This design was run with modified .lib files in place of the original ASAP7 PDK's. Gate delays, capacitances and power were changed (see the excerpt below), so these are not the results of the original ASAP7. The PDK's .lef, .gds and wire RC files are unchanged.

<file path="src/rtl/noc_params.sv">
// Shared NoC link types: virtual-channel count, flit labels and flit layout.
package noc_params;

   localparam int unsigned VC_NUM     = 4;
   localparam int unsigned FLIT_DATA_W = 16;

   typedef enum logic [1:0] {
      FLIT_HEAD     = 2'd0,
      FLIT_BODY     = 2'd1,
      FLIT_TAIL     = 2'd2,
      FLIT_HEADTAIL = 2'd3
   } flit_label_t;

   typedef struct packed {
      flit_label_t            label;
      logic [FLIT_DATA_W-1:0] data;
   } flit_t;

   // True for labels that close a packet.
   function automatic logic is_tail(input flit_label_t label);
      return (label == FLIT_TAIL) || (label == FLIT_HEADTAIL);
   endfunction

endpackage

</file>
<file path="src/rtl/rr_arbiter.sv">
// Round-robin priority search: first set request bit strictly after ptr,
// wrapping N-1 -> 0, with ptr itself searched last.
module rr_arbiter #(
   parameter int unsigned N = 4
) (
   input  logic [N-1:0]         request,
   input  logic [$clog2(N)-1:0] ptr,
   output logic [N-1:0]         grant
);

   localparam int unsigned PW = $clog2(N);

   int unsigned   idx;
   logic [PW-1:0] sel;
   logic          found;

   // Walk the N candidates in priority order and keep only the first hit.
   always_comb begin
      grant = '0;
      found = 1'b0;
      idx   = 0;
      sel   = '0;
      for (int unsigned i = 1; i <= N; i++) begin
         idx = (32'(ptr) + i) % N;
         sel = PW'(idx);
         if (!found && request[sel]) begin
            grant[sel] = 1'b1;
            found      = 1'b1;
         end
      end
   end

endmodule

</file>
<file path="src/rtl/output_link_scheduler.sv">
// Output link scheduler: arbitrates VC flits onto one link with packet
// locking (no interleaving), a registered link stage and a stall watchdog.
module output_link_scheduler
   import noc_params::*;
#(
   parameter int unsigned VC_NUM    = noc_params::VC_NUM,
   parameter int unsigned STALL_MAX = 16
) (
   input  logic                 clk,
   input  logic                 rst,
   input  logic [VC_NUM-1:0]    req_i,
   input  flit_t [VC_NUM-1:0]   flit_i,
   input  logic [VC_NUM-1:0]    tail_i,
   input  logic [VC_NUM-1:0]    on_off_i,
   output logic [VC_NUM-1:0]    grant_o,
   output flit_t                data_o,
   output logic                 valid_o,
   output logic [VC_NUM-1:0]    lock_o,
   output logic                 error_o
);

   localparam int unsigned PW = $clog2(VC_NUM);
   localparam int unsigned CW = $clog2(STALL_MAX + 1);
   localparam logic [CW-1:0] STALL_CNT = CW'(STALL_MAX);

   typedef enum logic {
      IDLE   = 1'b0,
      LOCKED = 1'b1
   } state_t;

   state_t        state;
   logic [PW-1:0] owner;
   logic [PW-1:0] ptr;
   logic [CW-1:0] stall_cnt;

   logic [VC_NUM-1:0] eligible;
   logic [VC_NUM-1:0] owner_mask;
   logic [VC_NUM-1:0] arb_req;
   logic [VC_NUM-1:0] arb_grant;
   logic [PW-1:0]     gidx;
   logic              granted;

   // While locked the arbiter sees only the owner, so the same search
   // serves both states and the owner is the only possible winner.
   always_comb begin
      eligible   = req_i & on_off_i;
      owner_mask = '0;
      owner_mask[owner] = 1'b1;
      arb_req    = (state == LOCKED) ? (eligible & owner_mask) : eligible;
   end

   rr_arbiter #(
      .N (VC_NUM)
   ) u_rr_arbiter (
      .request (arb_req),
      .ptr     (ptr),
      .grant   (arb_grant)
   );

   // Grant is suppressed during reset; encode the one-hot winner to an index.
   always_comb begin
      grant_o = rst ? '0 : arb_grant;
      granted = |arb_grant;
      gidx    = '0;
      for (int unsigned i = 0; i < VC_NUM; i++) begin
         if (arb_grant[i]) gidx = PW'(i);
      end
   end

   // Lock FSM, round-robin pointer, link register and stall watchdog.
   always_ff @(posedge clk or posedge rst) begin
      if (rst) begin
         state     <= IDLE;
         owner     <= '0;
         ptr       <= PW'(VC_NUM - 1);
         stall_cnt <= '0;
         valid_o   <= 1'b0;
         data_o    <= '0;
         error_o   <= 1'b0;
         lock_o    <= '0;
      end else begin
         error_o <= error_o | (stall_cnt == STALL_CNT);
         if (granted) begin
            ptr       <= gidx;
            data_o    <= flit_i[gidx];
            valid_o   <= 1'b1;
            stall_cnt <= '0;
            case (state)
               IDLE: begin
                  if (!tail_i[gidx]) begin
                     state  <= LOCKED;
                     owner  <= gidx;
                     lock_o <= arb_grant;
                  end
               end
               LOCKED: begin
                  if (tail_i[gidx]) begin
                     state  <= IDLE;
                     lock_o <= '0;
                  end
               end
               default: begin
                  state  <= IDLE;
                  lock_o <= '0;
               end
            endcase
         end else begin
            valid_o <= 1'b0;
            if (state == LOCKED) begin
               if (stall_cnt != STALL_CNT) stall_cnt <= stall_cnt + CW'(1);
            end else begin
               stall_cnt <= '0;
            end
         end
      end
   end

endmodule

</file>
<file path="config.mk">
export PLATFORM = asap7
export DESIGN_NAME = output_link_scheduler
export DESIGN_NICKNAME = d
export VERILOG_FILES = /design/src/rtl/noc_params.sv /design/src/rtl/rr_arbiter.sv /design/src/rtl/output_link_scheduler.sv
export SDC_FILE = /design/constraint.sdc
export NUM_CORES = 1
export LEC_CHECK = 0
export BC_NLDM_LIB_FILES = /design/modified/asap7sc7p5t_AO_RVT_FF_nldm_211120.lib /design/modified/asap7sc7p5t_INVBUF_RVT_FF_nldm_220122.lib /design/modified/asap7sc7p5t_OA_RVT_FF_nldm_211120.lib /design/modified/asap7sc7p5t_SIMPLE_RVT_FF_nldm_211120.lib /design/modified/asap7sc7p5t_SEQ_RVT_FF_nldm_220123.lib
export BUFFER_PORTS_ARGS = -buffer_cell BUFx2_ASAP7_75t_R
export CAP_MARGIN = 25
export CORE_MARGIN = 1
export CORE_UTILIZATION = 50
export CORNER = BC
export CTS_BUF_LIST = BUFx16f_ASAP7_75t_R
export DETAILED_ROUTE_END_ITERATION = 8
export GPL_ROUTABILITY_DRIVEN = 0
export PLACE_DENSITY = 0.83
export SLEW_MARGIN = 20
export SYNTH_ARGS = -nofsm -noshare
export SYNTH_HDL_FRONTEND = slang
export SYNTH_SLANG_ARGS = --single-unit
</file>
<file path="constraint.sdc">
# times in ps, capacitances in fF
create_clock -name clk -period 660 [get_ports clk]
set_clock_uncertainty 15 [all_clocks]
set_input_delay 198 -clock clk [delete_from_list [all_inputs] [get_ports clk]]
set_output_delay 198 -clock clk [all_outputs]
set_load 1 [all_outputs]
</file>
<file path="asap7_excerpts/config.mk">
# From asap7/config.mk (excerpt)
# The design's config.mk overrides what is set with ?=.
export DONT_USE_CELLS          = *x1p*_ASAP7* *xp*_ASAP7*
export DONT_USE_CELLS          += SDF* ICG*
export PLACE_DENSITY ?= 0.60
export MIN_ROUTING_LAYER       ?= M2
export MIN_CLK_ROUTING_LAYER   ?= M4
export MAX_ROUTING_LAYER       ?= M7
</file>
<file path="asap7_excerpts/tech.lef">
# From asap7/lef/asap7_tech_1x_201209.lef (excerpt)
LAYER M2
  TYPE ROUTING ;
  DIRECTION HORIZONTAL ;
  WIDTH 0.018 ;
  PITCH 0.045 0.036 ;
END M2
LAYER M3
  TYPE ROUTING ;
  DIRECTION VERTICAL ;
  PITCH 0.036 ;
  WIDTH 0.018 ;
END M3
LAYER M4
  TYPE ROUTING ;
  DIRECTION HORIZONTAL ;
  PITCH 0.048 ;
  WIDTH 0.024 ;
END M4
LAYER M5
  TYPE ROUTING ;
  DIRECTION VERTICAL ;
  PITCH 0.048 ;
  WIDTH 0.024 ;
END M5
LAYER M6
  TYPE ROUTING ;
  DIRECTION HORIZONTAL ;
  PITCH 0.064 ;
  WIDTH 0.032 ;
END M6
LAYER M7
  TYPE ROUTING ;
  DIRECTION VERTICAL ;
  PITCH 0.064 ;
  WIDTH 0.032 ;
  TYPE ROUTING ;
  DIRECTION VERTICAL ;
END M7
# From asap7/lef/asap7sc7p5t_28_R_1x_220121a.lef (excerpt)
SITE asap7sc7p5t
  CLASS CORE ;
  SIZE 0.054 BY 0.270 ;
END asap7sc7p5t
</file>
<file path="asap7_excerpts/setRC.tcl">
# From asap7/setRC.tcl (excerpt)
# kohm/um and fF/um, for estimates until the routed wires are extracted.
set_layer_rc -layer M2 -resistance 4.62311E-02 -capacitance 1.84542E-01
set_layer_rc -layer M3 -resistance 3.63251E-02 -capacitance 1.53955E-01
set_layer_rc -layer M4 -resistance 2.03083E-02 -capacitance 1.89434E-01
set_layer_rc -layer M5 -resistance 1.93005E-02 -capacitance 1.71593E-01
set_layer_rc -layer M6 -resistance 1.18619E-02 -capacitance 1.76146E-01
set_layer_rc -layer M7 -resistance 1.25311E-02 -capacitance 1.47030E-01
set_wire_rc -signal -resistance 3.23151E-02 -capacitance 1.73323E-01
set_wire_rc -clock -resistance 5.13971E-02 -capacitance 1.44549E-01
</file>
<file path="asap7_excerpts/modified/cells.lib">
/* modified .lib (not the original values) */
/* Excerpt of the modified library that the flow read. It holds, for a selection of cell families,
   the type with the most total area after synthesis of run 1. It also covers part of the worst
   setup path after layout of run 1. Delay tables are given for some arcs of that path, cut to the
   rows and columns near its slews and loads. Of an arc's conditions, only those that set its delay
   on the path are kept. The other tables are samples, cut to their first index points. Units and
   nominal conditions, the same in each file, are given once. Everything else is left out. */
/* /design/modified/asap7sc7p5t_AO_RVT_FF_nldm_211120.lib (modified) */
library (asap7sc7p5t_AO_RVT_FF_nldm_211120) {
  delay_model : table_lookup;
  capacitive_load_unit (1,ff);
  leakage_power_unit : "1pW";
  time_unit : "1ps";
  voltage_unit : "1V";
  nom_voltage : 0.77;
  lu_table_template (delay_template_7x7_x1) {
    variable_1 : input_net_transition;
    variable_2 : total_output_net_capacitance;
  }
  power_lut_template (power_template_7x7_x1) {
    variable_1 : input_transition_time;
    variable_2 : total_output_net_capacitance;
  }
  cell (AO31x2_ASAP7_75t_R) {
    area : 0.23328;
    leakage_power () {
      value : 289.135;
    }
    pin (Y) {
      direction : output;
      function : "(A1 * A2 * A3) + (B)";
      timing () {
        related_pin : "A1";
        timing_sense : positive_unate;
        timing_type : combinational;
        cell_rise (delay_template_7x7_x1) {
          index_1 ("5, 10");
          index_2 ("1.44, 2.88");
          values ( \
            "18.8983, 22.0383", \
            "20.6165, 23.7571" \
          );
        }
      }
      internal_power () {
        related_pin : "B";
        when : "(!A1 * !A2 * !A3)";
        rise_power (power_template_7x7_x1) {
          index_1 ("5, 10");
          index_2 ("1.44, 2.88");
          values ( \
            "0.175889, 0.186618", \
            "0.164086, 0.173083" \
          );
        }
      }
    }
    pin (A1) {
      direction : input;
      capacitance : 1.47157;
      rise_capacitance : 1.45209;
      fall_capacitance : 1.47157;
    }
    pin (A2) {
      direction : input;
      capacitance : 1.37763;
      rise_capacitance : 1.37763;
      fall_capacitance : 1.37568;
    }
    pin (A3) {
      direction : input;
      capacitance : 1.36564;
      rise_capacitance : 1.36564;
      fall_capacitance : 1.36378;
    }
    pin (B) {
      direction : input;
      capacitance : 1.18521;
      rise_capacitance : 1.18521;
      fall_capacitance : 1.1844;
    }
  }
}
/* /design/modified/asap7sc7p5t_INVBUF_RVT_FF_nldm_220122.lib (modified) */
library (asap7sc7p5t_INVBUF_RVT_FF_nldm_211120) {
  lu_table_template (delay_template_7x7_x1) {
    variable_1 : input_net_transition;
    variable_2 : total_output_net_capacitance;
  }
  cell (BUFx2_ASAP7_75t_R) {
    area : 0.0729;
    leakage_power () {
      value : 108.723;
    }
    pin (Y) {
      direction : output;
      function : "A";
      timing () {
        related_pin : "A";
        timing_sense : positive_unate;
        timing_type : combinational;
        cell_rise (delay_template_7x7_x1) {
          index_1 ("5, 10");
          index_2 ("1.44, 2.88, 5.76");
          values ( \
            "20.0195, 23.6274, 30.0252", \
            "22.425, 26.0238, 32.4254" \
          );
        }
        cell_fall (delay_template_7x7_x1) {
          index_1 ("5, 10");
          index_2 ("1.44, 2.88");
          values ( \
            "20.8964, 24.3446", \
            "23.4515, 26.9024" \
          );
        }
      }
    }
    pin (A) {
      direction : input;
      capacitance : 0.779007;
      rise_capacitance : 0.779007;
      fall_capacitance : 0.778553;
    }
  }
  cell (INVx1_ASAP7_75t_R) {
    area : 0.04374;
    leakage_power () {
      value : 84.8021;
    }
    pin (Y) {
      direction : output;
      function : "!A";
      timing () {
        related_pin : "A";
        timing_sense : negative_unate;
        timing_type : combinational;
        cell_rise (delay_template_7x7_x1) {
          index_1 ("5, 10, 20");
          index_2 ("0.72, 1.44");
          values ( \
            "8.33986, 11.511", \
            "10.7132, 14.2113", \
            "14.0719, 18.7185" \
          );
        }
      }
    }
    pin (A) {
      direction : input;
      capacitance : 0.64953;
      rise_capacitance : 0.649494;
      fall_capacitance : 0.64953;
    }
  }
}
/* /design/modified/asap7sc7p5t_OA_RVT_FF_nldm_211120.lib (modified) */
library (asap7sc7p5t_OA_RVT_FF_nldm_211120) {
  lu_table_template (delay_template_7x7_x1) {
    variable_1 : input_net_transition;
    variable_2 : total_output_net_capacitance;
  }
  cell (OA211x2_ASAP7_75t_R) {
    area : 0.11664;
    leakage_power () {
      value : 258.195;
    }
    pin (Y) {
      direction : output;
      function : "(A1 * B * C) + (A2 * B * C)";
      timing () {
        related_pin : "B";
        timing_sense : positive_unate;
        timing_type : combinational;
        when : "(A1 * A2 * C)";
        cell_fall (delay_template_7x7_x1) {
          index_1 ("10, 20, 40");
          index_2 ("1.44, 2.88");
          values ( \
            "39.1025, 43.2433", \
            "43.6064, 47.7531", \
            "53.6289, 57.7292" \
          );
        }
      }
    }
    pin (A1) {
      direction : input;
      capacitance : 0.654811;
      rise_capacitance : 0.649333;
      fall_capacitance : 0.654811;
    }
    pin (A2) {
      direction : input;
      capacitance : 0.690207;
      rise_capacitance : 0.689781;
      fall_capacitance : 0.690207;
    }
    pin (B) {
      direction : input;
      capacitance : 0.528791;
      rise_capacitance : 0.528791;
      fall_capacitance : 0.520652;
    }
    pin (C) {
      direction : input;
      capacitance : 0.541186;
      rise_capacitance : 0.541186;
      fall_capacitance : 0.531362;
    }
  }
  cell (OAI21x1_ASAP7_75t_R) {
    area : 0.11664;
    pin (Y) {
      direction : output;
      function : "(!A1 * !A2) + (!B)";
      timing () {
        related_pin : "B";
        timing_sense : negative_unate;
        timing_type : combinational;
        when : "(!A1 * A2)";
        cell_rise (delay_template_7x7_x1) {
          index_1 ("20, 40, 80");
          index_2 ("0.72, 1.44, 2.88, 5.76");
          values ( \
            "10.8133, 13.3735, 17.4457, 23.9435", \
            "14.2122, 17.6937, 23.2485, 31.8721", \
            "19.0192, 23.5922, 30.9928, 42.7008" \
          );
        }
      }
    }
    pin (A1) {
      direction : input;
      capacitance : 1.49944;
      rise_capacitance : 1.49944;
      fall_capacitance : 1.48215;
    }
    pin (A2) {
      direction : input;
      capacitance : 1.30549;
      rise_capacitance : 1.30391;
      fall_capacitance : 1.30549;
    }
    pin (B) {
      direction : input;
      capacitance : 1.66846;
      rise_capacitance : 1.66771;
      fall_capacitance : 1.66846;
    }
  }
}
/* /design/modified/asap7sc7p5t_SIMPLE_RVT_FF_nldm_211120.lib (modified) */
library (asap7sc7p5t_SIMPLE_RVT_FF_nldm_250407) {
  lu_table_template (delay_template_7x7) {
    variable_1 : input_net_transition;
    variable_2 : total_output_net_capacitance;
  }
  power_lut_template (power_template_7x7) {
    variable_1 : input_transition_time;
    variable_2 : total_output_net_capacitance;
  }
  cell (AND2x2_ASAP7_75t_R) {
    area : 0.08748;
    cell_leakage_power : 163.587;
    leakage_power () {
      value : 163.587;
    }
    pin (Y) {
      direction : output;
      function : "(A * B)";
      timing () {
        related_pin : "A";
        timing_sense : positive_unate;
        timing_type : combinational;
        cell_fall (delay_template_7x7) {
          index_1 ("5, 10");
          index_2 ("1.44, 2.88, 5.76");
          values ( \
            "15.3805, 17.7269, 21.7155", \
            "17.1494, 19.4959, 23.4893" \
          );
        }
      }
      timing () {
        related_pin : "B";
        timing_sense : positive_unate;
        timing_type : combinational;
        cell_rise (delay_template_7x7) {
          index_1 ("20, 40");
          index_2 ("1.44, 2.88, 5.76");
          values ( \
            "19.421, 22.0201, 26.5462", \
            "23.088, 25.7397, 30.3184" \
          );
        }
      }
      internal_power () {
        related_pin : "B";
        rise_power (power_template_7x7) {
          index_1 ("5, 10");
          index_2 ("1.44, 2.88, 5.76");
          values ( \
            "0.519727, 0.537082, 0.553787", \
            "0.511868, 0.527038, 0.545433" \
          );
        }
      }
    }
    pin (A) {
      direction : input;
      capacitance : 0.786083;
      rise_capacitance : 0.786083;
      fall_capacitance : 0.770388;
    }
    pin (B) {
      direction : input;
      capacitance : 0.802045;
      rise_capacitance : 0.800833;
      fall_capacitance : 0.802045;
    }
  }
  cell (NAND2x1_ASAP7_75t_R) {
    area : 0.08748;
    cell_leakage_power : 162.111;
    leakage_power () {
      value : 162.111;
    }
    pin (Y) {
      direction : output;
      function : "(!A) + (!B)";
      timing () {
        related_pin : "A";
        timing_sense : negative_unate;
        timing_type : combinational;
        cell_rise (delay_template_7x7) {
          index_1 ("5, 10");
          index_2 ("0.72, 1.44, 2.88");
          values ( \
            "14.114, 17.7581, 24.8417", \
            "17.097, 20.7629, 27.8948" \
          );
        }
      }
    }
    pin (A) {
      direction : input;
      capacitance : 1.01424;
      rise_capacitance : 1.01424;
      fall_capacitance : 0.982591;
    }
    pin (B) {
      direction : input;
      capacitance : 1.01572;
      rise_capacitance : 1.0142;
      fall_capacitance : 1.01572;
    }
  }
  cell (NOR2x1_ASAP7_75t_R) {
    area : 0.08748;
    cell_leakage_power : 88.9934;
    leakage_power () {
      value : 88.9934;
    }
    pin (Y) {
      direction : output;
      function : "(!A * !B)";
      timing () {
        related_pin : "A";
        timing_sense : negative_unate;
        timing_type : combinational;
        cell_rise (delay_template_7x7) {
          index_1 ("5, 10, 20");
          index_2 ("0.72, 1.44");
          values ( \
            "7.20765, 9.21438", \
            "8.5023, 10.5731", \
            "10.1702, 12.6392" \
          );
        }
      }
    }
    pin (A) {
      direction : input;
      capacitance : 1.547;
      rise_capacitance : 1.4949;
      fall_capacitance : 1.547;
    }
    pin (B) {
      direction : input;
      capacitance : 1.56795;
      rise_capacitance : 1.56795;
      fall_capacitance : 1.56517;
    }
  }
  cell (OR3x1_ASAP7_75t_R) {
    area : 0.08748;
    cell_leakage_power : 112.85;
    leakage_power () {
      value : 112.85;
    }
    pin (Y) {
      direction : output;
      function : "(A) + (B) + (C)";
    }
    pin (A) {
      direction : input;
      capacitance : 0.660232;
      rise_capacitance : 0.660232;
      fall_capacitance : 0.658992;
    }
    pin (B) {
      direction : input;
      capacitance : 0.619319;
      rise_capacitance : 0.607475;
      fall_capacitance : 0.619319;
    }
    pin (C) {
      direction : input;
      capacitance : 0.652731;
      rise_capacitance : 0.639495;
      fall_capacitance : 0.652731;
    }
  }
  cell (OR5x1_ASAP7_75t_R) {
    area : 0.11664;
    pin (Y) {
      direction : output;
      function : "(A) + (B) + (C) + (D) + (E)";
      timing () {
        related_pin : "D";
        timing_sense : positive_unate;
        timing_type : combinational;
        cell_fall (delay_template_7x7) {
          index_1 ("10, 20, 40");
          index_2 ("1.44, 2.88, 5.76, 11.52");
          values ( \
            "64.6307, 74.0953, 89.742, 116.823", \
            "67.6726, 77.1319, 92.7814, 119.876", \
            "72.8594, 82.3709, 98.0348, 125.165" \
          );
        }
      }
    }
    pin (A) {
      direction : input;
      capacitance : 0.573013;
      rise_capacitance : 0.573013;
      fall_capacitance : 0.57109;
    }
    pin (B) {
      direction : input;
      capacitance : 0.527703;
      rise_capacitance : 0.516195;
      fall_capacitance : 0.527703;
    }
    pin (C) {
      direction : input;
      capacitance : 0.525679;
      rise_capacitance : 0.513612;
      fall_capacitance : 0.525679;
    }
    pin (D) {
      direction : input;
      capacitance : 0.526089;
      rise_capacitance : 0.513085;
      fall_capacitance : 0.526089;
    }
    pin (E) {
      direction : input;
      capacitance : 0.567265;
      rise_capacitance : 0.553434;
      fall_capacitance : 0.567265;
    }
  }
  cell (TIEHIx1_ASAP7_75t_R) {
    area : 0.04374;
    cell_leakage_power : 1.1243;
    leakage_power () {
      value : 1.1243;
    }
    pin (H) {
      direction : output;
      function : "1";
    }
  }
  cell (XNOR2x2_ASAP7_75t_R) {
    area : 0.16038;
    cell_leakage_power : 196.044;
    leakage_power () {
      value : 196.044;
    }
    pin (Y) {
      direction : output;
      function : "(A * B) + (!A * !B)";
      timing () {
        related_pin : "A";
        timing_sense : non_unate;
        timing_type : combinational;
        cell_rise (delay_template_7x7) {
          index_1 ("5, 10");
          index_2 ("1.44, 2.88");
          values ( \
            "23.0162, 25.533", \
            "24.2987, 26.8215" \
          );
        }
      }
    }
    pin (A) {
      direction : input;
      capacitance : 1.3528;
      rise_capacitance : 1.34479;
      fall_capacitance : 1.3528;
    }
    pin (B) {
      direction : input;
      capacitance : 1.26792;
      rise_capacitance : 1.26792;
      fall_capacitance : 1.14777;
    }
  }
}
/* /design/modified/asap7sc7p5t_SEQ_RVT_FF_nldm_220123.lib (modified) */
library (asap7sc7p5t_SEQ_RVT_FF_nldm_220123) {
  lu_table_template (delay_template_7x7) {
    variable_1 : input_net_transition;
    variable_2 : total_output_net_capacitance;
  }
  power_lut_template (passive_power_template_7x1) {
    variable_1 : input_transition_time;
  }
  cell (DFFASRHQNx1_ASAP7_75t_R) {
    area : 0.37908;
    leakage_power () {
      value : 362.275;
    }
    pin (QN) {
      direction : output;
      function : "IQN";
      timing () {
        related_pin : "CLK";
        timing_sense : non_unate;
        timing_type : rising_edge;
        cell_rise (delay_template_7x7) {
          index_1 ("5, 10, 20");
          index_2 ("0.72, 1.44, 2.88");
          values ( \
            "52.4603, 57.4756, 65.7537", \
            "54.6118, 59.6414, 67.9234", \
            "58.4569, 63.4871, 71.7684" \
          );
        }
      }
    }
    pin (CLK) {
      direction : input;
      capacitance : 0.493089;
      rise_capacitance : 0.493089;
      fall_capacitance : 0.492899;
      internal_power () {
        when : "(!D * !RESETN * !SETN * !QN)";
        rise_power (passive_power_template_7x1) {
          index_1 ("5, 10");
          values ( \
            "0.364605, 0.359329" \
          );
        }
      }
    }
    pin (D) {
      direction : input;
      capacitance : 0.61096;
      rise_capacitance : 0.61096;
      fall_capacitance : 0.608101;
    }
    pin (RESETN) {
      direction : input;
      capacitance : 0.786851;
      rise_capacitance : 0.786851;
      fall_capacitance : 0.784297;
    }
    pin (SETN) {
      direction : input;
      capacitance : 1.14117;
      rise_capacitance : 1.13887;
      fall_capacitance : 1.14117;
    }
    ff (IQN,IQNN) {
      clear : "!SETN";
      clocked_on : "CLK";
      next_state : "!D";
      preset : "!RESETN";
    }
  }
}
</file>
Results with the modified .lib:
; ---- Use of the excerpt's cells after synthesis of run 1
[synth_cells_by_type]
columns = lib_cell, n, total_area_um2
row1 = DFFASRHQNx1, 34, 12.889
row2 = AO31x2, 18, 4.199
row3 = AND2x2, 43, 3.762
row4 = NOR2x1, 26, 2.274
row5 = OR3x1, 23, 2.012
row6 = BUFx2, 22, 1.604
row7 = INVx1, 33, 1.443
row8 = OA211x2, 7, 0.816
row9 = OAI21x1, 4, 0.467
row10 = NAND2x1, 5, 0.437
row11 = XNOR2x2, 1, 0.160
row12 = OR5x1, 1, 0.117
row13 = TIEHIx1, 1, 0.044
row14 = types not in the excerpt (21), 100, 11.285
row15 = total, 318, 41.509

; ---- Cell delays on the worst setup path of the routed design of run 1
; With extracted wires. A load is pins plus wire; the timer also models wire resistance, so a delay can differ from the table's value at that load.
[layout_launch]
path_kind = input to output
input_arrival_ps = 198.0
[layout_arcs]
columns = lib_cell, arc, edges, input_wire_delay_ps, input_slew_ps, output_load_fF, cell_delay_ps, t_out_ps
row1 = BUFx2, A to Y, fall to fall, 0.0, 0.1, 0.82, 16.9, 214.9
row2 = AND2x2, A to Y, fall to fall, 0.1, 8.4, 3.84, 20.0, 235.1
row3 = OA211x2, B to Y, fall to fall, 0.4, 14.1, 2.33, 43.5, 279.0
row4 = OR5x1, D to Y, fall to fall, 0.1, 21.7, 3.17, 79.1, 358.2
row5 = OAI21x1, B to Y, fall to rise, 0.1, 46.0, 2.30, 22.0, 380.3
row6 = AND2x2, B to Y, rise to rise, 0.3, 33.6, 0.94, 21.0, 401.5
row7 = BUFx2, A to Y, rise to rise, 0.1, 7.8, 1.43, 21.3, 422.9
[layout_capture]
arrival_time_ps = 423.0
required_time_ps = 447.0
setup_slack_ps = 24.0

Results with the modified .lib:
==> results of run 1 <==
==> kinds of logic (layout without fill, tap and decap cells) <==
family | count (synthesis) | in the layout
simple gates | 139 | 139
buf+inv | 60 | 162
flops | 34 | 34
other cells | 1 | 34
compound gates | 82 | 82
xor+xnor | 2 | 2
==> synth_stat cells (3+ instances only) <==
master       number
AO221x1          21
OR3x1            23
BUFx2            22
AND2x2           43
AO21x1           11
AND3x1           26
INVx1            33
NOR2x1           26
AO31x2           18
OA211x2           7
OR2x2             8
OAI21x1           4
AOI22x1           3
AND4x1            6
NAND2x1           5
DFFASRHQNx1      34
OA21x2            8
==> cell type report <==
cell class | instances | area (sq um)
clock buffers | 5 | 1.60
clock inverters | 2 | 0.117
fillers | 426 | 27.2
inverters | 35 | 1.60
multi-input cells | 223 | 25.1
flip-flops and latches | 34 | 12.9
well taps | 66 | 1.92
tie cells | 34 | 1.49
repair buffers | 120 | 8.91
==> state kept, by name (all words and copies together), names as in the netlist <==
signal / flops
data_o: 18
error_o: 1
lock_o: 4
owner: 2
ptr: 2
stall_cnt: 5
state: 1
valid_o: 1
==> where the power goes <==
part	switching (uW)	total (uW)	internal [uW]	leakage (uW)
combinational	207	369	162	0.0408
sequential	44.9	182	137	0.00734
clock	35.7	80.8	45.1	0.00221
==> per-stage QoR <==
step / total power (uW) / worst slack, ps / area [sq um] / instances
after detailed placement: 552 / 25.7 / 51.9 / 512
after CTS: 632 / 25.7 / 53.6 / 519
after floorplan: 491 / 14.6 / 43.0 / 351
final: 632 / 24.0 / 53.6 / 519
after global routing: 654 / 19.1 / 53.6 / 519
after global placement: 546 / 26.3 / 51.9 / 512
==> tightest hold or removal path: cells and delay by family, from the launching register on <==
family | cells | cell delay [ps]
AOI/OAI and AO/OA | 1 | 14
and+or+nand+nor | 1 | 13
DFF | 1 | 62
==> routing by layer <==
layer	GRT usage, %	up-vias
M2	20.7	1815
M5	4.85	0
M1	-	1358
M3	18.4	274
M7	0	-
M6	0	0
M4	2.76	84
==> how the worst max path moves through the flow <==
| stage | cells after the start | slack (ps) | startpoint | endpoint |
|---|---|---|---|---|
| 6_report | 7 | 24 | req_i[3] | grant_o[1] |
| 3_3_place_gp | 7 | 26 | req_i[3] | grant_o[1] |
| 2_1_floorplan | 8 | 15 | req_i[1] | grant_o[3] |
| 5_1_grt | 7 | 19 | req_i[3] | grant_o[1] |
| 4_1_cts | 7 | 26 | req_i[3] | grant_o[1] |
| 3_5_place_dp | 7 | 26 | req_i[3] | grant_o[1] |
==> results_tabular.tex, run 1 <==
\begin{tabular}{lr}
\hline
Metric & Value \\
\hline
\multicolumn{2}{l}{\textbf{Clock network}} \\
\quad Number of buffers inserted by post-CTS setup repair & 0 \\
\quad Number of buffers on the longest clock path & 2 \\
\quad Maximum level of the CTS H-tree & 2 \\
\quad Sinks on Clock Net & 34 \\
\quad PostCTS Resize Cnt & 0 \\
\quad Hold buffer count at CTS & 0 \\
\quad Clock transition time at the flip-flop clock pins of the worst setup and hold paths & 12 ps \\
\quad Cell at the root of the clock tree & BUFx16f \\
\quad Number of buffers added by the clock tree synthesis step & 5 \\
\quad TritonCTS clock tree & done \\
\quad Clock insertion delay at the later pin of the skew report & 53 ps \\
\multicolumn{2}{l}{\textbf{Setup path}} \\
\quad Critical Path End Type & primary output \\
\quad Critical path arrival & 423 ps \\
\quad Type of origin of the critical path & input pin \\
\quad Worst R2R Start & state \\
\quad Number of cells on the worst reg-to-reg path & 8 \\
\quad FF-to-FF End & lock\_o[1] \\
\quad Worst path top cell family by delay & simple AND/OR/NAND/NOR gates \\
\quad Crit Path Category & input pin to primary output \\
\quad Required time worst endpoint & 447 ps \\
\quad Peak fanout along the critical path & 4 \\
\quad Highest-delay cell along the critical path & OR5x1 \\
\quad WP buf/inv & 2 \\
\quad Register-to-register setup slack & 116 ps \\
\quad Highest cell delay on the worst timing path & 79 ps \\
\quad Cells along the critical path & BUFx2, AND2x2, OA211x2, OR5x1, OAI21x1, AND2x2, BUFx2 \\
\multicolumn{2}{l}{\textbf{STA}} \\
\quad Final TNS setup & 0 ps \\
\quad Transition time at the pin with the least slew margin & 172 ps \\
\quad Worst relative slew slack & 46.2\% \\
\quad Peak clock frequency supported by timing & 1570 MHz \\
\quad Number of setup violations in the final report & 0 \\
\quad Unrepaired setup endpoints after global routing & false \\
\quad Pins over their slew limit & 0 \\
\quad Number of hold violations in the final report & 0 \\
\quad Post-layout min period & 636 ps \\
\quad Final critical-path share of the clock period & 96.4\% \\
\quad Minimum hold slack & 56.2 ps \\
\multicolumn{2}{l}{\textbf{Cells and area}} \\
\quad Utilization after layout & 66.3\% \\
\quad Layout area overhead & 29.2\% \\
\quad Fraction of layout instances using a drive strength above 1 & 48.8\% \\
\quad Net count reported at finish & 539 \\
\quad Most common cell after layout, fill and taps aside & BUFx2 \\
\quad Ant diodes & 0 \\
\quad Top library cells by usage in the layout, fill and taps aside & BUFx2 (113), AND2x2 (43), DFFASRHQNx1 (34), TIEHIx1 (34), INVx1 (32) \\
\multicolumn{2}{l}{\textbf{Floorplanning}} \\
\quad Boundary Pins & 114 \\
\quad Die height & 11.1 um \\
\quad CORE AREA & 80.8 sq um \\
\quad Overall die area & 123 sq um \\
\quad Initial standard-cell utilization of the core & 51.4\% \\
\quad Horizontal die dimension & 11.1 um \\
\quad \# rows & 33 \\
\multicolumn{2}{l}{\textbf{Min path}} \\
\quad Hold Path Stages & 2 \\
\quad Worst hold path class & register to register \\
\quad Min-Delay Endpoint & data\_o[7] \\
\quad Min-delay src & data\_o[7] \\
\multicolumn{2}{l}{\textbf{Global route}} \\
\quad Leftover overflow at the end of global routing & 0 \\
\quad GRT Util Overall & 9.52\% \\
\quad Pin count of the biggest net entering global routing & 42 \\
\quad Wire length of the first global-routing pass & 1530 um \\
\quad Vias in the first global route & 3428 \\
\multicolumn{2}{l}{\textbf{Yosys}} \\
\quad Main flop type after synthesis & DFFASRHQNx1 \\
\quad Post-synthesis cell type count & 34 \\
\quad Combinational family with the most area after synthesis & compound AO/OA/AOI/OAI gates \\
\quad Post-synthesis instance area & 41.5 sq um \\
\quad Sequential element share of the synthesized area & 31.1\% \\
\quad XOR/XNOR Fraction of Synth Area & 0.773\% \\
\quad Adder and majority gate portion of the synthesized area & 0\% \\
\quad Simple logic cell fraction of the synthesized area & 29.6\% \\
\quad Cell taking the most area after synthesis & DFFASRHQNx1 \\
\quad Proportion of netlist area held by the largest area contributor & 31.1\% \\
\quad Synth Instances & 318 \\
\quad Fraction of the mapped netlist area in compound gates & 30.0\% \\
\quad Synthesized flop and latch total & 34 \\
\quad Average footprint of a synthesized cell & 0.131 sq um \\
\quad Ys Warns & 1 \\
\quad Post-synthesis async set-or-reset flop share & 100\% \\
\quad Dominant cells by area after synthesis & DFFASRHQNx1 (31\%), AO31x2 (10\%), AND2x2 (9.1\%), AO221x1 (7.4\%), AND3x1 (5.5\%) \\
\multicolumn{2}{l}{\textbf{Placed design}} \\
\quad Number of port buffers & 113 \\
\quad Detailed Place HPWL & 759 um \\
\multicolumn{2}{l}{\textbf{Drt}} \\
\quad Average wire per cell in the routed design & 1.85 um \\
\quad M2 Wirelength & 322 um \\
\quad Routed via count & 3531 \\
\quad M4 wire length & 107 um \\
\quad Routed length on M3 & 448 um \\
\quad Length of the first detailed-routing pass in iterations & 4 \\
\quad Total wire length & 960 um \\
\quad Via density per instance & 6.80 \\
\quad Post-detailed-route count of antenna-violating nets & 0 \\
\quad Drc violations & 0 \\
\quad Initial DRC Count & 101 \\
\quad Top routing layer in use & M5 \\
\multicolumn{2}{l}{\textbf{Flow run}} \\
\quad Max-capacitance violation count & 0 \\
\multicolumn{2}{l}{\textbf{Run status}} \\
\quad Run status & finished, final reports clean \\
\multicolumn{2}{l}{\textbf{Power}} \\
\quad Standby leakage power & 0.0503 uW \\
\quad Power density of the placed cells & 11800 nW/um\^{}2 \\
\quad Max IR drop VDD & 0.00350 V \\
\hline
\end{tabular}
(Power assumes the default switching activity.)
==> run 2: changes to the inputs <==
--- a/config.mk
+++ b/config.mk
@@ -15,6 +15,7 @@
 export DETAILED_ROUTE_END_ITERATION = 8
 export GPL_ROUTABILITY_DRIVEN = 0
 export PLACE_DENSITY = 0.83
+export RECOVER_POWER = 25
 export SLEW_MARGIN = 20
 export SYNTH_ARGS = -nofsm -noshare
 export SYNTH_HDL_FRONTEND = slang
Results with the modified .lib:
==> run 2 against run 1 <==
  * Combinational power hardly changed
  * Utilization about the same
  * Die area unchanged
  * Sequential share of layout area hardly changed
  * Maximum frequency about the same
  * Worst hold slack barely moved
==> results_tabular.tex, run 2 (synthesis results as in run 1) <==
\begin{tabular}{lr}
\hline
Metric & Value \\
\hline
\multicolumn{2}{l}{\textbf{Run status}} \\
\quad Run status & finished, final reports clean \\
\multicolumn{2}{l}{\textbf{Setup path}} \\
\quad Critical path arrival & 423 ps (about the same) \\
\quad Critical Path End Type & primary output \\
\quad Peak fanout along the critical path & 4 (unchanged) \\
\quad Type of origin of the critical path & input pin \\
\quad Crit Path Category & input pin to primary output \\
\quad Required time worst endpoint & 447 ps (about the same) \\
\multicolumn{2}{l}{\textbf{Drt}} \\
\quad Length of the first detailed-routing pass in iterations & 4 (unchanged) \\
\quad Drc violations & 0 (unchanged) \\
\quad Initial DRC Count & 101 (unchanged) \\
\quad Post-detailed-route count of antenna-violating nets & 0 (unchanged) \\
\quad Via density per instance & 6.79 (-0.17\%) \\
\quad Routed via count & 3525 (-0.17\%) \\
\quad Total wire length & 961 um (+0.10\%) \\
\quad Average wire per cell in the routed design & 1.85 um (+0.10\%) \\
\multicolumn{2}{l}{\textbf{STA}} \\
\quad Transition time at the pin with the least slew margin & 171 ps (-1.30 ps) \\
\quad Number of hold violations in the final report & 0 (unchanged) \\
\quad Peak clock frequency supported by timing & 1570 MHz (about the same) \\
\quad Unrepaired setup endpoints after global routing & false \\
\quad Final TNS setup & 0 ps (unchanged) \\
\quad Worst relative slew slack & 46.6\% (+0.41 points) \\
\quad Number of setup violations in the final report & 0 (unchanged) \\
\quad Pins over their slew limit & 0 (unchanged) \\
\quad Final critical-path share of the clock period & 96.4\% (about the same) \\
\quad Post-layout min period & 636 ps (-0.0740 ps) \\
\multicolumn{2}{l}{\textbf{Clock network}} \\
\quad Number of buffers added by the clock tree synthesis step & 5 (unchanged) \\
\quad Number of buffers inserted by post-CTS setup repair & 0 (unchanged) \\
\quad Number of buffers on the longest clock path & 2 (unchanged) \\
\quad Hold buffer count at CTS & 0 (unchanged) \\
\quad Cell at the root of the clock tree & BUFx16f \\
\quad TritonCTS clock tree & done \\
\quad Clock insertion delay at the later pin of the skew report & 53 ps (about the same) \\
\quad Sinks on Clock Net & 34 (unchanged) \\
\quad Clock transition time at the flip-flop clock pins of the worst setup and hold paths & 12 ps (about the same) \\
\quad PostCTS Resize Cnt & 0 (unchanged) \\
\quad Maximum level of the CTS H-tree & 2 (unchanged) \\
\multicolumn{2}{l}{\textbf{Power}} \\
\quad Sum of internal, switching and leakage power & 632 uW (about the same) \\
\quad Power dissipated by switching net loads & 287 uW (-0.15\%) \\
\quad Combinational Power Share & 58.5\% (about the same) \\
\quad Power density of the placed cells & 11800 nW/um\^{}2 (about the same) \\
\quad Fraction of power spent switching nets & 45.5\% (about the same) \\
\quad Max IR drop VDD & 0.00349 V (about the same) \\
\quad Standby leakage power & 0.0502 uW (-0.14\%) \\
\quad Clock Power Share & 12.8\% (about the same) \\
\quad Pint & 344 uW (about the same) \\
\quad Fraction of power consumed by sequential logic & 28.8\% (about the same) \\
\multicolumn{2}{l}{\textbf{Cells and area}} \\
\quad Layout area overhead & 29.1\% (about the same) \\
\quad Top flop regs & data\_o x18, stall\_cnt x5, lock\_o x4 \\
\quad Ant diodes & 0 (unchanged) \\
\quad Most common cell after layout, fill and taps aside & BUFx2 \\
\quad Top library cells by usage in the layout, fill and taps aside & BUFx2 (114), AND2x2 (43), DFFASRHQNx1 (34), TIEHIx1 (34), INVx1 (33) \\
\quad Net count reported at finish & 539 (unchanged) \\
\quad Count of filler cells inserted in the layout & 428 (+0.47\%) \\
\quad Top register by number of flip-flops & data\_o \\
\quad Fraction of layout instances using a drive strength above 1 & 48.6\% (-0.22 points) \\
\quad Number of flip-flops in the largest register & 18 (unchanged) \\
\multicolumn{2}{l}{\textbf{Floorplanning}} \\
\quad \# rows & 33 (unchanged) \\
\quad Initial standard-cell utilization of the core & 51.4\% (unchanged) \\
\quad CORE AREA & 80.8 sq um (unchanged) \\
\quad Die height & 11.1 um (unchanged) \\
\quad Boundary Pins & 114 (unchanged) \\
\quad Overall die area & 123 sq um (unchanged) \\
\quad Horizontal die dimension & 11.1 um (unchanged) \\
\multicolumn{2}{l}{\textbf{Global route}} \\
\quad Leftover overflow at the end of global routing & 0 (unchanged) \\
\quad Wire length of the first global-routing pass & 1530 um (unchanged) \\
\quad Vias in the first global route & 3428 (unchanged) \\
\quad GRT Util Overall & 9.52\% (unchanged) \\
\quad Pin count of the biggest net entering global routing & 42 (unchanged) \\
\multicolumn{2}{l}{\textbf{Min path}} \\
\quad Worst hold path class & register to register \\
\multicolumn{2}{l}{\textbf{Flow run}} \\
\quad Max-capacitance violation count & 0 (unchanged) \\
\multicolumn{2}{l}{\textbf{Placed design}} \\
\quad Detailed Place HPWL & 759 um (unchanged) \\
\quad Number of port buffers & 113 (unchanged) \\
\hline
\end{tabular}
run 2: cell types whose count changed in the layout (fill, tap and decap cells not counted):
cell,before,now
BUFx2,113,114
BUFx3,6,5
INVx1,32,33
INVx2,4,3
run 2: layout make-up:
type	count	area (sq um)	area share, %
clock inverters	2	0.117	0.218
well taps	66	1.92	3.59
clock buffers	5	1.60	2.99
repair buffers	120	8.89	16.6
tie cells	34	1.49	2.77
flip-flops and latches	34	12.9	24.0
inverters	35	1.59	2.97
multi-input cells	223	25.1	46.8
run 2: final timing paths:
path	from	to	slack, ps	cells past startpoint
max	req_i[3]	grant_o[1]	24	7
max in group asynchronous	rst	ptr[1]	311	3
max reg2reg	state	lock_o[1]	116	8
min in group asynchronous	rst	lock_o[3]	153	2
min reg2reg	data_o[7]	data_o[7]	56	2
min	data_o[7]	data_o[7]	56	2
run 2: power by group through the flow:
stage / Combinational, uW / Clock [uW] / Sequential (uW)
floorplan: 319 / 0 / 172
global placement: 364 / 0 / 182
detailed placement: 369 / 0 / 183
CTS: 369 / 81.4 / 181
global route: 385 / 83.9 / 184
finish: 369 / 80.6 / 182
run 2: layer usage:
metal  wire length, um  global-route usage (%)  vias up
M2                 330                    20.7     1828
M6                   0                       0        0
M4                 100                    2.76       81
M7                   0                       0        -
M3                 450                    18.4      258
M5                  80                    4.85        0
M1                   -                       -     1358
run 2: through the flow:
stage | utilization (%) | worst slack, ps | std cells | cell area [sq um] | hold slack (ps)
finish | 66.3 | 24.1 | 519 | 53.6 | 56.1
global route | 66.3 | 18.8 | 519 | 53.6 | 58.3
CTS | 66.3 | 25.7 | 519 | 53.6 | 56.1
detailed placement | 64.2 | 25.7 | 512 | 51.9 | 55.5
global placement | 64.2 | 26.3 | 512 | 51.9 | 54.8
floorplan | - | 14.6 | 351 | 43.0 | 53.6
run 2: worst max-delay path, stage by stage:
cell	delay, ps
BUFx2	17
AND2x2	20
OA211x2	43
OR5x1	79
OAI21x1	22
AND2x2	21
BUFx2	22
==> run 3: changes to the inputs <==
--- a/config.mk
+++ b/config.mk
@@ -9,12 +9,12 @@
 export BUFFER_PORTS_ARGS = -buffer_cell BUFx2_ASAP7_75t_R
 export CAP_MARGIN = 25
 export CORE_MARGIN = 1
-export CORE_UTILIZATION = 50
+export CORE_UTILIZATION = 47
 export CORNER = BC
 export CTS_BUF_LIST = BUFx16f_ASAP7_75t_R
 export DETAILED_ROUTE_END_ITERATION = 8
 export GPL_ROUTABILITY_DRIVEN = 0
-export PLACE_DENSITY = 0.83
+export PLACE_DENSITY = 0.79
 export RECOVER_POWER = 25
 export SLEW_MARGIN = 20
 export SYNTH_ARGS = -nofsm -noshare
==> constraint.sdc (replaced) <==
# times in ps, capacitances in fF
create_clock -name clk -period 540 [get_ports clk]
set_clock_uncertainty 15 [all_clocks]
set_input_delay 162 -clock clk [delete_from_list [all_inputs] [get_ports clk]]
set_output_delay 162 -clock clk [all_outputs]
set_load 1 [all_outputs]
Results with the modified .lib:
==> run 3 against run 2 <==
  * The flow now finishes with violations (setup timing)
  * Clock power grew 22%
  * Setup slack lost 27 ps
  * Die area grew 5.2%
  * Sequential cell count is the same
  * Power grew 23%
  * Non-clock buffer count grew 9
  * Utilization shrank 2.3 points
  * Routed wire length grew 4.7%
  * Critical path depth is the same
==> results_tabular.tex, run 3 (synthesis results as in run 1) <==
\begin{tabular}{lr}
\hline
Metric & Value \\
\hline
\multicolumn{2}{l}{\textbf{Global route}} \\
\quad GRT Util Overall & 9.45\% (-0.063 points) \\
\quad Leftover overflow at the end of global routing & 0 (unchanged) \\
\quad Vias in the first global route & 3482 (+1.6\%) \\
\quad Pin count of the biggest net entering global routing & 31 (-26\%) \\
\quad Wire length of the first global-routing pass & 1560 um (+2.0\%) \\
\multicolumn{2}{l}{\textbf{Cells and area}} \\
\quad Number of flip-flops in the largest register & 18 (unchanged) \\
\quad Top flop regs & data\_o x18, stall\_cnt x5, lock\_o x4 \\
\quad Utilization after layout & 64.0\% (-2.3 points) \\
\quad Final cell count without fillers & 530 (+2.1\%) \\
\quad Ant diodes & 0 (unchanged) \\
\quad Final standard cell area without fillers & 54.9 sq um (+2.4\%) \\
\quad Net count reported at finish & 548 (+1.7\%) \\
\quad Most common cell after layout, fill and taps aside & BUFx2 \\
\quad Top library cells by usage in the layout, fill and taps aside & BUFx2 (110), AND2x2 (42), DFFASRHQNx1 (34), TIEHIx1 (34), INVx1 (32) \\
\quad Fraction of layout instances using a drive strength above 1 & 49.8\% (+1.2 points) \\
\quad Layout area overhead & 32.2\% \\
\quad Top register by number of flip-flops & data\_o \\
\multicolumn{2}{l}{\textbf{Power}} \\
\quad Power density of the placed cells & 14200 nW/um\^{}2 (+20\%) \\
\quad Max IR drop VDD & 0.00452 V (+29\%) \\
\quad Standby leakage power & 0.0521 uW (+3.6\%) \\
\multicolumn{2}{l}{\textbf{Setup path}} \\
\quad Crit Path Category & input pin to primary output \\
\quad Peak fanout along the critical path & 3 (-1) \\
\quad Highest-delay cell along the critical path & OR5x1 \\
\quad Type of origin of the critical path & input pin \\
\quad Cells along the critical path & BUFx6f, AND2x4, OA211x2, OR5x1, OAI21x1, AND2x2, BUFx3 \\
\quad Register-to-register setup slack & 43 ps (-73 ps) \\
\quad Worst R2R Start & ptr[1] \\
\quad Highest cell delay on the worst timing path & 76 ps (-3 ps) \\
\quad FF-to-FF End & lock\_o[1] \\
\quad Critical path arrival & 366 ps (-57 ps) \\
\quad Critical Path End Type & primary output \\
\quad Number of cells on the worst reg-to-reg path & 8 (unchanged) \\
\quad Required time worst endpoint & 363 ps (-84 ps) \\
\multicolumn{2}{l}{\textbf{STA}} \\
\quad Peak clock frequency supported by timing & 1840 MHz \\
\quad Post-route worst setup slack & -2.99 ps (-27.1 ps) \\
\quad Number of hold violations in the final report & 0 (unchanged) \\
\quad Transition time at the pin with the least slew margin & 109 ps (-61.7 ps) \\
\quad Post-layout min period & 543 ps \\
\quad Worst relative slew slack & 65.9\% (+19 points) \\
\quad Final critical-path share of the clock period & 101\% \\
\quad Number of setup violations in the final report & 1 (+1) \\
\quad Unrepaired setup endpoints after global routing & true \\
\quad Minimum hold slack & 55.4 ps (-0.774 ps) \\
\quad Pins over their slew limit & 0 (unchanged) \\
\multicolumn{2}{l}{\textbf{Min path}} \\
\quad Worst hold path class & register to register \\
\quad Min-Delay Endpoint & data\_o[7] \\
\quad Min-delay src & data\_o[7] \\
\quad Hold Path Stages & 2 (unchanged) \\
\multicolumn{2}{l}{\textbf{Floorplanning}} \\
\quad CORE AREA & 85.8 sq um (+6.1\%) \\
\quad Die height & 11.4 um (+2.6\%) \\
\quad Horizontal die dimension & 11.4 um (+2.6\%) \\
\quad Initial standard-cell utilization of the core & 48.4\% (-3.0 points) \\
\quad Overall die area & 130 sq um (+5.2\%) \\
\quad \# rows & 34 (+3.0\%) \\
\quad Boundary Pins & 114 (unchanged) \\
\multicolumn{2}{l}{\textbf{Clock network}} \\
\quad TritonCTS clock tree & done \\
\quad Number of buffers on the longest clock path & 2 (unchanged) \\
\quad Maximum level of the CTS H-tree & 2 (unchanged) \\
\quad Number of buffers inserted by post-CTS setup repair & 0 (unchanged) \\
\quad Sinks on Clock Net & 34 (unchanged) \\
\quad Cell at the root of the clock tree & BUFx16f \\
\quad Clock transition time at the flip-flop clock pins of the worst setup and hold paths & 12 ps (about the same) \\
\quad Clock insertion delay at the later pin of the skew report & 53 ps (about the same) \\
\quad Hold buffer count at CTS & 0 (unchanged) \\
\quad Number of buffers added by the clock tree synthesis step & 5 (unchanged) \\
\multicolumn{2}{l}{\textbf{Flow run}} \\
\quad Max-capacitance violation count & 0 (unchanged) \\
\multicolumn{2}{l}{\textbf{Drt}} \\
\quad Post-detailed-route count of antenna-violating nets & 0 (unchanged) \\
\quad Via density per instance & 6.86 (+1.1\%) \\
\quad Total wire length & 1010 um (+4.7\%) \\
\quad Length of the first detailed-routing pass in iterations & 6 (+2) \\
\quad Initial DRC Count & 97 (-4.0\%) \\
\quad Drc violations & 0 (unchanged) \\
\quad Average wire per cell in the routed design & 1.90 um (+2.5\%) \\
\quad Routed via count & 3638 (+3.2\%) \\
\multicolumn{2}{l}{\textbf{Placed design}} \\
\quad Number of port buffers & 113 (unchanged) \\
\quad Detailed Place HPWL & 815 um (+7.5\%) \\
\quad Placed Area & 53.0 sq um (+2.1\%) \\
\quad Number of placed cells counting well taps & 523 (+2.1\%) \\
\multicolumn{2}{l}{\textbf{Run status}} \\
\quad Run status & finished with violations \\
\quad Failing checks & setup timing \\
\hline
\end{tabular}
run 3: routing by layer:
metal / wire [um] / GRT usage [%] / up-vias
M7: 0 / 0 / -
M6: 0 / 0 / 0
M5: 75 / 4.21 / 2
M4: 112 / 2.97 / 82
M3: 486 / 19.0 / 267
M2: 331 / 20.0 / 1911
M1: - / - / 1376
run 3: per-stage QoR:
| stage | TNS, ps | worst slack, ps | total power (uW) |
|---|---|---|---|
| 3_3_place_gp | -32.8 | -16.6 | 674 |
| 2_1_floorplan | -35.2 | -18.5 | 601 |
| 5_1_grt | -5.97 | -5.97 | 805 |
| 6_report | -2.99 | -2.99 | 779 |
| 3_5_place_dp | -43.4 | -21.6 | 681 |
| 4_1_cts | -4.96 | -4.96 | 779 |
run 3: worst max path at each step:
stage / from / endpoint / slack [ps] / cells after the start
finish: on_off_i[3] / grant_o[1] / -3 / 7
global route: on_off_i[3] / grant_o[1] / -6 / 7
CTS: on_off_i[3] / grant_o[1] / -5 / 7
detailed placement: req_i[3] / lock_o[1] / -22 / 9
global placement: req_i[3] / lock_o[1] / -17 / 9
floorplan: req_i[3] / grant_o[1] / -18 / 6
run 3: repair_timing:
action,in CTS,in global routing
gates resized for setup,7,0
pin swaps,4,1
endpoints found under the setup margin,1,1
run 3: area by class of cell:
| class | count | area (sq um) |
|---|---|---|
| Clock inverter | 2 | 0.117 |
| Inverter | 35 | 1.60 |
| Tie cell | 34 | 1.49 |
| Timing Repair Buffer | 129 | 10.0 |
| Tap cell | 68 | 1.98 |
| Fill cell | 461 | 30.9 |
| Multi-Input combinational cell | 223 | 25.2 |
| Clock buffer | 5 | 1.60 |
| Sequential cell | 34 | 12.9 |
run 3: report_power, final:
group | total, uW | switching [uW] | internal (uW)
Clock | 98.6 | 43.5 | 55.1
Sequential | 217 | 50.2 | 167
Combinational | 463 | 262 | 201
Total | 779 | 356 | 423
run 3: critical path: cells and delay by family:
| family | cells | cell delay [ps] |
|---|---|---|
| AO/OA/AOI/OAI | 2 | 58 |
| buffers and inverters | 2 | 35 |
| AND/OR/NAND/NOR | 3 | 110 |
